[src/rtl/if_pkg.sv]
// Shared definitions for the instruction-fetch stage: widths, the PC step,
// the bubble instruction, the run/idle state type and the IF/ID record.
package if_pkg;

    localparam int          XLEN                = 32;
    localparam logic [31:0] PC_STEP             = 32'd4;
    localparam logic [31:0] FLUSH_INSTR_DEFAULT = 32'h0000_0013;  // addi x0,x0,0

    typedef enum logic [0:0] {
        IDLE = 1'b0,
        RUN  = 1'b1
    } fetch_state_t;

    typedef struct packed {
        logic [XLEN-1:0] pc;
        logic [XLEN-1:0] instr;
        logic            valid;
    } ifid_t;

    // Sequential successor of a PC; wraps modulo 2^32 with no carry out.
    function automatic logic [XLEN-1:0] next_seq_pc(input logic [XLEN-1:0] pc);
        return pc + PC_STEP;
    endfunction

endpackage

[src/rtl/if_pc_reg.sv]
// Program-counter register with the sequential increment and next-PC mux.
// Priority of the decision inputs: flush > hold > advance; with none asserted
// the PC keeps its value.
module if_pc_reg
    import if_pkg::*;
#(
    parameter logic [31:0] RESET_PC = 32'h0000_0000
) (
    input  logic            clk,
    input  logic            rst,
    input  logic            flush,
    input  logic            hold,
    input  logic            advance,
    input  logic [XLEN-1:0] target,
    output logic [XLEN-1:0] pc
);

    logic [XLEN-1:0] pc_r;
    logic [XLEN-1:0] next_pc_s;

    // Select the next PC: branch redirect, hold, or sequential step.
    always_comb begin
        next_pc_s = pc_r;
        if (flush) begin
            next_pc_s = target;  // taken unmodified, no alignment fix-up
        end else if (hold) begin
            next_pc_s = pc_r;
        end else if (advance) begin
            next_pc_s = next_seq_pc(pc_r);
        end else begin
            next_pc_s = pc_r;
        end
    end

    // PC register, asynchronously returned to RESET_PC.
    always_ff @(posedge clk or posedge rst) begin
        if (rst) begin
            pc_r <= RESET_PC;
        end else begin
            pc_r <= next_pc_s;
        end
    end

    assign pc = pc_r;

endmodule

[src/rtl/if_fetch_stage.sv]
// Instruction-fetch stage: run/idle control, PC (via if_pc_reg) and the IF/ID
// pipeline register. Optional fetch/bubble statistics counters are enabled
// by defining IF_FETCH_STAT_EN.
module if_fetch_stage
    import if_pkg::*;
#(
    parameter logic [31:0] RESET_PC    = 32'h0000_0000,
    parameter logic [31:0] FLUSH_INSTR = FLUSH_INSTR_DEFAULT
) (
    input  logic        clk_i,
    input  logic        rst_i,
    input  logic        start_i,
    input  logic        stall_i,
    input  logic        flush_i,
    input  logic [31:0] branch_target_i,
    input  logic [31:0] instr_i,
    output logic [31:0] pc_o,
    output logic [31:0] ifid_pc_o,
    output logic [31:0] ifid_instr_o,
`ifdef IF_FETCH_STAT_EN
    output logic [31:0] fetch_cnt_o,
    output logic [31:0] bubble_cnt_o,
`endif
    output logic        ifid_valid_o
);

    fetch_state_t state_r;
    ifid_t        ifid_r;

    logic run_edge_s;
    logic do_flush_s;
    logic do_hold_s;
    logic do_adv_s;

    // An edge does work only if already running and start_i is still high;
    // a start_i drop freezes the stage on the very edge that samples it.
    assign run_edge_s = (state_r == RUN) && start_i;
    assign do_flush_s = run_edge_s && flush_i;
    assign do_hold_s  = !run_edge_s || (stall_i && !flush_i);
    assign do_adv_s   = run_edge_s && !flush_i && !stall_i;

    if_pc_reg #(
        .RESET_PC (RESET_PC)
    ) u_pc_reg (
        .clk     (clk_i),
        .rst     (rst_i),
        .flush   (do_flush_s),
        .hold    (do_hold_s),
        .advance (do_adv_s),
        .target  (branch_target_i),
        .pc      (pc_o)
    );

    // Run/idle state machine driven by the start handshake.
    always_ff @(posedge clk_i or posedge rst_i) begin
        if (rst_i) begin
            state_r <= IDLE;
        end else begin
            case (state_r)
                IDLE:    state_r <= start_i ? RUN : IDLE;
                RUN:     state_r <= start_i ? RUN : IDLE;
                default: state_r <= IDLE;
            endcase
        end
    end

    // IF/ID register: bubble on flush, capture on advance, otherwise hold.
    always_ff @(posedge clk_i or posedge rst_i) begin
        if (rst_i) begin
            ifid_r <= '{pc: 32'h0000_0000, instr: FLUSH_INSTR, valid: 1'b0};
        end else if (do_flush_s) begin
            ifid_r <= '{pc: 32'h0000_0000, instr: FLUSH_INSTR, valid: 1'b0};
        end else if (do_adv_s) begin
            ifid_r <= '{pc: pc_o, instr: instr_i, valid: 1'b1};
        end else begin
            ifid_r <= ifid_r;
        end
    end

    assign ifid_pc_o    = ifid_r.pc;
    assign ifid_instr_o = ifid_r.instr;
    assign ifid_valid_o = ifid_r.valid;

`ifdef IF_FETCH_STAT_EN
    logic [31:0] fetch_cnt_r;
    logic [31:0] bubble_cnt_r;

    // Saturating counters of advancing edges and of flush/stall edges in RUN.
    always_ff @(posedge clk_i or posedge rst_i) begin
        if (rst_i) begin
            fetch_cnt_r  <= 32'h0000_0000;
            bubble_cnt_r <= 32'h0000_0000;
        end else begin
            if (do_adv_s && (fetch_cnt_r != 32'hFFFF_FFFF)) begin
                fetch_cnt_r <= fetch_cnt_r + 32'd1;
            end else begin
                fetch_cnt_r <= fetch_cnt_r;
            end
            if (run_edge_s && (flush_i || stall_i) && (bubble_cnt_r != 32'hFFFF_FFFF)) begin
                bubble_cnt_r <= bubble_cnt_r + 32'd1;
            end else begin
                bubble_cnt_r <= bubble_cnt_r;
            end
        end
    end

    assign fetch_cnt_o  = fetch_cnt_r;
    assign bubble_cnt_o = bubble_cnt_r;
`endif

endmodule

[config.mk]
export PLATFORM = asap7
export DESIGN_NAME = if_fetch_stage
export DESIGN_NICKNAME = d
export VERILOG_FILES = /design/src/rtl/if_pkg.sv /design/src/rtl/if_pc_reg.sv /design/src/rtl/if_fetch_stage.sv
export SDC_FILE = /design/constraint.sdc
export NUM_CORES = 1
export LEC_CHECK = 0
export ABC_AREA = 1
export BUFFER_PORTS_ARGS = -buffer_cell BUFx4_ASAP7_75t_R
export CAP_MARGIN = 20
export CORE_ASPECT_RATIO = 1.5
export CORE_UTILIZATION = 29
export CORNER = BC
export DETAILED_ROUTE_END_ITERATION = 8
export GPL_TIMING_DRIVEN = 0
export PLACE_DENSITY = 0.55
export SLEW_MARGIN = 20
export SYNTH_ARGS = -nofsm -noshare
export SYNTH_HDL_FRONTEND = slang
export SYNTH_SLANG_ARGS = --single-unit
[constraint.sdc]
# times in ps, capacitances in fF
create_clock -name clk_i -period 250 [get_ports clk_i]
set_input_delay 25 -clock clk_i [delete_from_list [all_inputs] [get_ports clk_i]]
set_output_delay 25 -clock clk_i [all_outputs]
set_load 5 [all_outputs]
# Yosys cells after proc, flatten, opt, wreduce, memory -nomap -nowiden
# Cells that the tools add are included.
[word_totals]
regBits = 98
wordCells = 24
input_bits = 69
output_inout_bits = 97
[classes]
addsub = 1
eq_ne = 1
reduce_logical = 11
n_mux = 6
[op_table]
columns = ["op", "count"]
rows = [
  ["$mux W65", 2],
  ["$mux W32", 3],
  ["$add A32 B3 Y32 const B", 1],
  ["$logic_and A1 B1 Y1", 5],
  ["$logic_not A1 Y1", 3],
  ["$ne A2 B2 Y1 const B", 1],
  ["$reduce_and A2 Y1", 1],
  ["$reduce_bool A2 Y1", 1],
  ["$logic_or A1 B1 Y1", 1],
  ["$mux W1", 1],
]

# Logic depth before layout (Yosys ltp)
# Gate-level depths: netlist of run 1.
[logic_depth]
word_depth = 6
ltp_mapped = 9
ltp_nobuf = 8

# Cells and area by module
# From an unflattened synthesis of run 1, not the netlist that was laid out.
[hier_totals]
cells_unflattened = 640
hier_area_um2 = 92.000
[modules_own_cells]
columns = ["mod", "n_inst", "area_per_inst_um2", "cells_per_inst", "seq_area_each_um2"]
rows = [
  ["if_fetch_stage", 1, 56.687, 364, 25.019],
  ["if_pc_reg", 1, 35.313, 276, 12.131],
]

# Worst setup path after synthesis of run 1
# Ideal clock, no wire load.
[synth_path]
path_type = "register -> register"
from = "register u_pc_reg.pc_r[3], in the netlist u_pc_reg.pc[3]"
to = "register u_pc_reg.pc_r[22], in the netlist u_pc_reg.pc[22]"
t_arrival_ps = 171.3
setup_time_ps = 15.2
path_slack_ps = 63.5
n_path_buf = 0
t_required_ps = 234.8
period_less_slack_ps = 186.5
path_stages_with_launch = 8
cell_sequence = "DFFASRHQNx1 -> NOR2x2 -> NAND2x2 -> NOR2x2 -> NAND2x2 -> NOR2x1 -> XOR2x2 -> OAI21x1"
[synth_between]
elab_chain_cells = 4
[synth_rtl]
columns = ["element", "line", "text"]
rows = [
  ["start, declared", "if_pc_reg.sv:18", "logic [XLEN-1:0] pc_r;"],
  ["start signal, assigned", "if_pc_reg.sv:40", "pc_r <= next_pc_s;"],
  ["$add A32 B3 Y32", "if_pkg.sv:22", "return pc + PC_STEP;"],
  ["$mux W32", "if_pc_reg.sv:28", "end else if (advance) begin"],
  ["$mux W32", "if_pc_reg.sv:26", "end else if (hold) begin"],
  ["$mux W32", "if_pc_reg.sv:24", "if (flush) begin"],
]
# No other way between the ends. The select of a mux whose other input is x is not followed.
# A chain may end at the register's enable or synchronous reset.

# Worst setup path after layout of run 1
# Ends and elaborated chain as after synthesis.

==> impl_metrics.toml, run 1 <==
[run]
maxCapViolations = 0

[routing]
dr.pass1.iters = 3
post-route-drc-count = 0
route.vias.total = 6011
detail_route.iter0.violations = 69
final_antenna_violating_net_count = 0
m3_length_microns = 1080
m2_length_microns = 781
route.m4.wl_microns = 133
routed_wl_per_cell_microns = 2.01
final_wl_microns = 2090
via_per_inst = 5.80

[global_routing]
grt_pass1_vias = 5997
grt_usage_pct = 7.80
global_route_wire_length_before_repair_microns = 3240
pin_count_of_the_biggest_net_entering_global_routing = 43
remaining_global_route_overflow = 0

[yosys]
ys_seq_elements = 98
synthesis.yosys.warnings = 1
synth-seq-area-share_pct = 48.3
async_reset_ff_share_pct = 100
syn_area_per_cell_sq_um = 0.150
syn-cell-area_sq_um = 76.9
ys.flop_type = "DFFASRHQNx1"
number_of_distinct_standard_cells_referenced_by_the_synthesized_netlist = 31
synthesis.instances = 513

[timing]
slew-limit-headroom_pct = 71.3
postLayoutSetupSlackWorst_ps = 42.3
timing.final.crit_period_ps = 208
hold_ws_ps = 2.36
totalNegativeSetupSlack_ps = 0
max_slew.worst_pin.slew_ps = 91.7
setup_repair_after_global_routing_missed_its_margin = "false"
final-max-slew-violation-count = 0
finalHoldViolCount = 0
final_min_period_over_clock_period_pct = 83.1
worst_clock_skew_ps = 4.30
setup_violators_final = 0
max_clock_freq_mhz = 4820

[floorplanning]
die-area_sq_um = 336
design.core.area_sq_um = 261
design.portCount = 166
die_width_microns = 15.3
rows = 73
initial_utilization_pct = 29.5
die_h_microns = 21.9

[critical_path]
critPathKind = "register to register"
cp-end-kind = "register"
worstPathRequired_ps = 287
critical_path.max_fanout = 6
critPathLaunchType = "register"
critical_path_arrival_ps = 244

[placement]
gpl.final_weighted_congestion = 0.561
buffer_ports.inserted = 165
dpl_worst_slack_ps = 46.2
place_hpwl_microns = 1580
dpl.cell_count = 923

[finish]
post-route-util_pct = 43.0
n_antenna_cell = 0
fin_cells = 1036
final_nets = 954
synthToLayoutAreaGrowth_pct = 45.7
layout-drive-gt1-share_pct = 43.8

[clock_tree]
cts_max_path_buffers = 2
worst_skew_pair.late_latency_ps = 51
clock_tree_from_tritoncts = "done"
tritoncts.num_buffers = 9
cts_htree_levels = 3
clkSlewWorstSetupHoldPaths_ps = 22
master_cell_of_the_clock_root_buffer = "BUFx4"
cts.repair_timing.setup_buffer_count = 0
numClockSinks = 98

[power]
cell_internal_pwr_mw = 1.32
p_switching_mw = 0.846
power.ir.vdd_worst_uv = 3330
power.share.sequential_pct = 34.6
power_frac_clock_pct = 18.5
powerDensity_nw_per_um2 = 19300
share_of_power_burned_in_combinational_logic_pct = 46.8
netSwitchingFraction_pct = 39.1
static-leakage-power_nw = 52.4

[status]
status = "finished clean"

[worst_hold_path]
hold_class = "input port to async pin"
-- routing by layer --
layer	part of all wire, %	GRT usage (%)	vias to the layer above
M1	-	-	2290
M2	37	16.6	3375
M3	52	16.6	252
M4	6.4	2.14	94
M5	4.3	2.61	0
M6	0	0	0
M7	0	0	-
-- sequential cells by signal, indices dropped and copies added (netlist names) --
signal	flops
ifid_valid_o	1
ifid_pc_o	32
u_pc_reg.pc	32
ifid_instr_o	32
state_r	1
-- what timing repair did --
item / 4_1_cts / 5_1_grt
gates resized for setup: 0 / 0
hold buffers: 92 / 5
endpoints found under the hold margin: 84 / 5
-- power groups by stage --
stage          sequential, mW  combinational (mW)  clock (mW)
5_1_grt                 0.758                1.06       0.428
6_report                0.750                1.01       0.401
3_5_place_dp            0.766               0.988           0
3_3_place_gp            0.767               0.982           0
2_1_floorplan           0.756               0.663           0
4_1_cts                 0.751                1.02       0.413
-- per-stage QoR --
stage          total power [mW]  instance area (sq um)
2_1_floorplan              1.42                   81.2
3_3_place_gp               1.75                    102
3_5_place_dp               1.75                    103
4_1_cts                    2.19                    112
5_1_grt                    2.25                    112
6_report                   2.17                    112
-- cells in the mapped netlist, types with 6 or more instances --
| cell | count | area, sq um |
|---|---|---|
| XOR2x2 | 14 | 2.25 |
| AOI22x1 | 14 | 2.04 |
| NOR2x1 | 56 | 4.90 |
| AO22x2 | 40 | 5.83 |
| DFFASRHQNx1 | 98 | 37.1 |
| BUFx2 | 12 | 0.875 |
| AOI21x1 | 8 | 0.933 |
| NAND2x2 | 10 | 1.46 |
| OAI21x1 | 31 | 3.62 |
| AO22x1 | 22 | 2.89 |
| AO21x1 | 12 | 1.05 |
| NOR2x2 | 6 | 0.875 |
| NAND2x1 | 43 | 3.76 |
| INVx1 | 106 | 4.64 |
-- cells by family after synthesis --
kind of cell    synth area share [%]
other cells                   0.0569
buf+inv                         9.55
simple gates                    15.9
xor+xnor                        2.92
flops                           48.3
compound gates                  23.3
-- final timing paths --
check / from / endpoint / slack [ps] / cells past startpoint
setup / recovery: u_pc_reg.pc[3] / u_pc_reg.pc[22] / 42 / 7
hold / removal: rst_i / ifid_instr_o[24] / 2 / 3
setup reg to reg: u_pc_reg.pc[3] / u_pc_reg.pc[22] / 42 / 7
hold reg to reg: ifid_pc_o[23] / ifid_pc_o[23] / 38 / 1
max in group asynchronous: rst_i / ifid_pc_o[7] / 186 / 4
min in group clk_i: branch_target_i[21] / u_pc_reg.pc[21] / 3 / 4
-- cell type report --
| type | instances | area, sq um |
|---|---|---|
| buffer | 23 | 2.33 |
| clock buffer | 16 | 2.06 |
| fill | 1371 | 149 |
| inverter | 112 | 5.04 |
| multi-input combinational | 279 | 32.4 |
| sequential | 98 | 37.1 |
| tap | 146 | 4.26 |
| tie | 98 | 4.29 |
| timing repair buffer | 264 | 24.6 |
-- worst max-delay path, cell delays in order (launching register included) --
cell and delay, ps:
DFFASRHQNx1 59, NOR2x2 17, NAND2x2 22, NOR2x2 22, NAND2x2 26, NOR2x1 13, XOR2x2 21, OAI21x1 8
-- cell usage in the layout (no fill, tap or decap), types with 14 or more instances in the layout --
master	netlist	final
BUFx4	0	174
BUFx2	12	111
INVx1	106	105
DFFASRHQNx1	98	98
TIEHIx1	1	98
NOR2x1	56	56
NAND2x1	43	43
AO22x2	40	40
OAI21x1	31	31
AO22x1	22	22
XOR2x2	14	14
AOI22x1	14	14
(Power assumes the default switching activity.)
==> run 2: changes to the inputs <==
--- a/config.mk
+++ b/config.mk
@@ -13,7 +13,7 @@
 export CORNER = BC
 export DETAILED_ROUTE_END_ITERATION = 8
 export GPL_TIMING_DRIVEN = 0
-export PLACE_DENSITY = 0.55
+export PLACE_DENSITY = 0.54
 export SLEW_MARGIN = 20
 export SYNTH_ARGS = -nofsm -noshare
 export SYNTH_HDL_FRONTEND = slang
==> constraint.sdc (replaced) <==
# times in ps, capacitances in fF
create_clock -name clk_i -period 210 [get_ports clk_i]
set_input_delay 21 -clock clk_i [delete_from_list [all_inputs] [get_ports clk_i]]
set_output_delay 21 -clock clk_i [all_outputs]
set_load 5 [all_outputs]
==> impl_metrics.toml, run 2 (same netlist as run 1, synthesis figures left out) <==
[status]
status = "finished clean"

[floorplanning]
die-area_sq_um = 336
die_h_microns = 21.9
die_width_microns = 15.3
design.portCount = 166
initial_utilization_pct = 29.5
design.core.area_sq_um = 261
rows = 73

[routing]
dr.pass1.iters = 4
final_wl_microns = 2110
route.vias.total = 6110
m2_length_microns = 761
via_per_inst = 5.73
routed_wl_per_cell_microns = 1.98
detail_route.iter0.violations = 94
m3_length_microns = 1110
post-route-drc-count = 0
final_antenna_violating_net_count = 0
route.m4.wl_microns = 155

[timing]
slew-limit-headroom_pct = 73.6
setup_repair_after_global_routing_missed_its_margin = "false"
finalHoldViolCount = 0
final_min_period_over_clock_period_pct = 97.4
totalNegativeSetupSlack_ps = 0
final-max-slew-violation-count = 0
worst_clock_skew_ps = 3.14
max_slew.worst_pin.slew_ps = 84.4
setup_violators_final = 0
timing.final.crit_period_ps = 204
hold_ws_ps = 5.01
max_clock_freq_mhz = 4890

[clock_tree]
cts_max_path_buffers = 2
clkSlewWorstSetupHoldPaths_ps = 21
master_cell_of_the_clock_root_buffer = "BUFx4"
numClockSinks = 98
cts_htree_levels = 3
tritoncts.num_buffers = 9
clock_tree_from_tritoncts = "done"
worst_skew_pair.late_latency_ps = 51

[finish]
synthToLayoutAreaGrowth_pct = 48.4
final_cell_mix = "BUFx4, BUFx2, INVx1"
n_antenna_cell = 0
filler_cell_count = 1378
final_nets = 985
layout-drive-gt1-share_pct = 45.7
final_common_cell = "BUFx4"

[critical_path]
critPathLaunchType = "register"
worst_path_dominant_cell_family = "buffers and inverters"
worstPathRequired_ps = 248
critPathKind = "register to register"
critical_path_arrival_ps = 243
path_buf_inv = 4
critical_path.slowest_cell = "DFFASRHQNx1"
crit_path_max_incr_delay_ps = 53
cp-end-kind = "register"
worstPathCellList = "INVx2, NAND2x1, NOR2x2, INVx3, BUFx3, BUFx4f, AO22x1"
critical_path.max_fanout = 10

[placement]
buffer_ports.inserted = 165
place_hpwl_microns = 1620
gpl.final_weighted_congestion = 0.566

[global_routing]
global_route_wire_length_before_repair_microns = 3230
grt_usage_pct = 7.88
remaining_global_route_overflow = 0
grt_pass1_vias = 6062
pin_count_of_the_biggest_net_entering_global_routing = 44

[run]
maxCapViolations = 0

[power]
static-leakage-power_nw = 53.9
power.ir.vdd_worst_uv = 4150
powerDensity_nw_per_um2 = 22300

[worst_hold_path]
hold_class = "input port to register"
## run 2: report_power, final
part | internal [mW] | switching, mW
logic | 0.556 | 0.669
registers | 0.784 | 0.108
clock network | 0.182 | 0.246
total | 1.52 | 1.02
## run 2: final cells by class
cell class                      count  area [sq um]  share of cell area, %
Clock buffer                       13          1.52                   1.33
Sequential cell                    98          37.1                   32.5
Clock inverter                      3         0.262                  0.230
Inverter                          112          5.04                   4.42
Multi-Input combinational cell    279          32.4                   28.4
Buffer                             23          2.36                   2.07
Timing Repair Buffer              295          26.9                   23.6
Tie cell                           98          4.29                   3.75
Tap cell                          146          4.26                   3.73
## run 2: final timing paths
kind,start,to,slack (ps),depth (start not counted)
max in group asynchronous,rst_i,ifid_instr_o[1],138,5
worst max register to register,state_r,ifid_pc_o[7],6,7
worst min-delay path,stall_i,u_pc_reg.pc[4],5,4
worst min register to register,ifid_pc_o[27],ifid_pc_o[27],38,1
worst max-delay path,state_r,ifid_pc_o[7],6,7
min in group asynchronous,rst_i,ifid_instr_o[10],6,4
## run 2: worst min-delay path, cell delays in order
cell and delay (ps):
BUFx4 15, INVx2 6, AND3x1 12, OA21x2 16
## run 2: routing by layer
layer | vias to the layer above | global-route usage [%] | share of wire, %
M1 | 2352 | - | -
M2 | 3389 | 15.9 | 36
M3 | 280 | 17.0 | 52
M4 | 89 | 2.49 | 7.3
M5 | 0 | 2.92 | 4.3
M6 | 0 | 0 | 0
M7 | - | 0 | 0
## run 2: timing repair
item,in CTS,in global routing
setup buffers,0,6
resized for setup,0,1
hold endpoints to repair,89,0
setup endpoints to repair,0,9
hold buffers,122,0
## run 2: per-stage QoR
stage	setup WS [ps]	std cells	power [mW]	instance area, sq um	util, %
floorplan	23.5	610	1.69	81.2	-
global placement	1.18	921	2.08	102	39.2
detailed placement	6.15	923	2.09	103	39.5
CTS	2.27	1061	2.57	114	43.6
global route	1.12	1067	2.64	114	43.8
finish	5.55	1067	2.55	114	43.8
==> run 3: changes to the inputs <==
--- a/config.mk
+++ b/config.mk
@@ -5,7 +5,6 @@
 export SDC_FILE = /design/constraint.sdc
 export NUM_CORES = 1
 export LEC_CHECK = 0
-export ABC_AREA = 1
 export BUFFER_PORTS_ARGS = -buffer_cell BUFx4_ASAP7_75t_R
 export CAP_MARGIN = 20
 export CORE_ASPECT_RATIO = 1.5
==> impl_metrics.toml, run 3 <==
[floorplanning]
die-area_sq_um = 304
die_width_microns = 14.6
die_h_microns = 20.9
design.portCount = 166
design.core.area_sq_um = 233
rows = 69
initial_utilization_pct = 29.5

[yosys]
post-synth-top-count-cell = "INVx1"
ys_seq_elements = 98
async_reset_ff_share_pct = 100
syn_area_per_cell_sq_um = 0.150
synth-seq-area-share_pct = 54.0
ys.flop_type = "DFFASRHQNx1"
synth_commonest_cells = "INVx1, DFFASRHQNx1, AO32x1, AO21x1, BUFx2"
syn-cell-area_sq_um = 68.8
synthesis.instances = 459
synthesis.yosys.warnings = 1
synthDominantCellAreaShare_pct = 54.0
synthTopCellsByArea = "DFFASRHQNx1, AO32x1, INVx1"
netlist.top_cell.by_area = "DFFASRHQNx1"
number_of_distinct_standard_cells_referenced_by_the_synthesized_netlist = 39

[routing]
final_antenna_violating_net_count = 0
final_wl_microns = 2150
routed_wl_per_cell_microns = 2.16
detail_route.iter0.violations = 211
dr.pass1.iters = 4
via_per_inst = 6.38
route.vias.total = 6359
post-route-drc-count = 0

[finish]
synthToLayoutAreaGrowth_pct = 53.3
n_antenna_cell = 0
final_nets = 922
post-route-util_pct = 45.2
fin_cells = 996
layout-drive-gt1-share_pct = 44.1
final_design_area_no_fill_sq_um = 105
final_cell_mix = "BUFx4, BUFx2, INVx1"
final_common_cell = "BUFx4"

[timing]
worst_clock_skew_ps = 3.26
max_slew.worst_pin.slew_ps = 67.6
final_min_period_over_clock_period_pct = 101
max_clock_freq_mhz = 4700
setup_violators_final = 2
final-max-slew-violation-count = 0
timing.final.crit_period_ps = 213
slew-limit-headroom_pct = 78.9
totalNegativeSetupSlack_ps = -3.33
setup_repair_after_global_routing_missed_its_margin = "true"
finalHoldViolCount = 0
postLayoutSetupSlackWorst_ps = -2.84

[power]
p_switching_mw = 0.654
power.ir.vdd_worst_uv = 3730
netSwitchingFraction_pct = 38.1
power_frac_clock_pct = 23.6
static-leakage-power_nw = 52.3
powerDensity_nw_per_um2 = 16300
share_of_power_burned_in_combinational_logic_pct = 38.7
power.share.sequential_pct = 37.8
cell_internal_pwr_mw = 1.06

[global_routing]
global_route_wire_length_before_repair_microns = 3300
grt_usage_pct = 8.69
remaining_global_route_overflow = 0
pin_count_of_the_biggest_net_entering_global_routing = 41
grt_pass1_vias = 6247

[clock_tree]
clkSlewWorstSetupHoldPaths_ps = 22
worst_skew_pair.late_latency_ps = 51
numClockSinks = 98
clock_tree_from_tritoncts = "done"
tritoncts.num_buffers = 9
master_cell_of_the_clock_root_buffer = "BUFx4"
cts_htree_levels = 3
cts_max_path_buffers = 2

[status]
failed_checks = "negative setup slack"
status = "finished, violations left"

[placement]
gpl.final_weighted_congestion = 0.582
dpl_worst_slack_ps = -12.5
place_hpwl_microns = 1590
buffer_ports.inserted = 165
dpl_cell_area_sq_um = 94.6
dpl.cell_count = 861

[critical_path]
cp-end-kind = "register"
critical_path.max_fanout = 5
critical_path_arrival_ps = 259
critPathKind = "register to register"
critPathLaunchType = "register"
worstPathRequired_ps = 256

[run]
maxCapViolations = 0

[worst_hold_path]
hold_class = "input port to register"
## run 3: layout make-up
| type | count | area (sq um) |
|---|---|---|
| well taps | 138 | 4.02 |
| fillers | 1226 | 128 |
| tie cells | 98 | 4.29 |
| inverters | 106 | 4.68 |
| clock buffers | 10 | 1.15 |
| repair buffers | 286 | 26.3 |
| clock inverters | 6 | 0.481 |
| plain buffers | 33 | 2.62 |
| flip-flops and latches | 98 | 37.1 |
| multi-input cells | 221 | 24.7 |
## run 3: path summary, 6_finish.rpt
path	start	endpoint	slack [ps]	cells past startpoint
worst min-delay path	branch_target_i[25]	u_pc_reg.pc[25]	6	3
max in group asynchronous	rst_i	u_pc_reg.pc[10]	120	6
worst max register to register	u_pc_reg.pc[5]	u_pc_reg.pc[22]	-3	6
min in group asynchronous	rst_i	ifid_instr_o[17]	8	4
worst max-delay path	u_pc_reg.pc[5]	u_pc_reg.pc[22]	-3	6
worst min register to register	ifid_valid_o	ifid_valid_o	40	1
## run 3: repair_timing
| action | in CTS | in global routing |
|---|---|---|
| hold buffers | 106 | 2 |
| setup buffers | 6 | 4 |
| pin swaps | 2 | 7 |
| setup endpoints to repair | 20 | 14 |
| endpoints found under the hold margin | 84 | 2 |
| cloned | 0 | 1 |
| gates resized for setup | 3 | 2 |
## run 3: logic make-up (layout without fill, tap and decap cells)
| logic type | after synthesis | after routing | share of synthesized area [%] |
|---|---|---|---|
| XOR/XNOR | 4 | 4 | 0.954 |
| flip-flops | 98 | 98 | 54.0 |
| AND/OR/NAND/NOR | 82 | 82 | 11.7 |
| AO/OA/AOI/OAI | 135 | 135 | 22.9 |
| buffers and inverters | 139 | 441 | 10.4 |
| other | 1 | 98 | 0.0636 |
## run 3: per-stage QoR
step	hold slack (ps)	power, mW
finish	5.82	1.72
global route	0.897	1.78
CTS	0.0152	1.72
detailed placement	29.4	1.27
global placement	29.1	1.26
floorplan	11.0	1.03
## run 3: per-layer routing
metal  global-route usage, %  share of wire, %  vias up  wire length [microns]
M1                         -                 -     2321                      -
M2                      17.3                34     3529                    733
M3                      19.2                53      412                   1140
M4                      2.60               8.8       97                    189
M5                      3.05               4.2        0                     91
M6                         0                 0        0                      0
M7                         0                 0        -                      0
## run 3: critical path, stage by stage, from the launching register on
cell         delay (ps)
DFFASRHQNx1          49
OR4x2                43
OR2x6                27
BUFx3                15
OR3x1                26
OA211x2              26
OR3x1                19
## run 3: power by group through the flow
| stage | combinational, mW | clock [mW] | sequential [mW] |
|---|---|---|---|
| after detailed placement | 0.599 | 0 | 0.669 |
| after floorplan | 0.364 | 0 | 0.662 |
| final | 0.664 | 0.404 | 0.648 |
| after global routing | 0.690 | 0.434 | 0.653 |
| after CTS | 0.661 | 0.415 | 0.648 |
| after global placement | 0.589 | 0 | 0.670 |
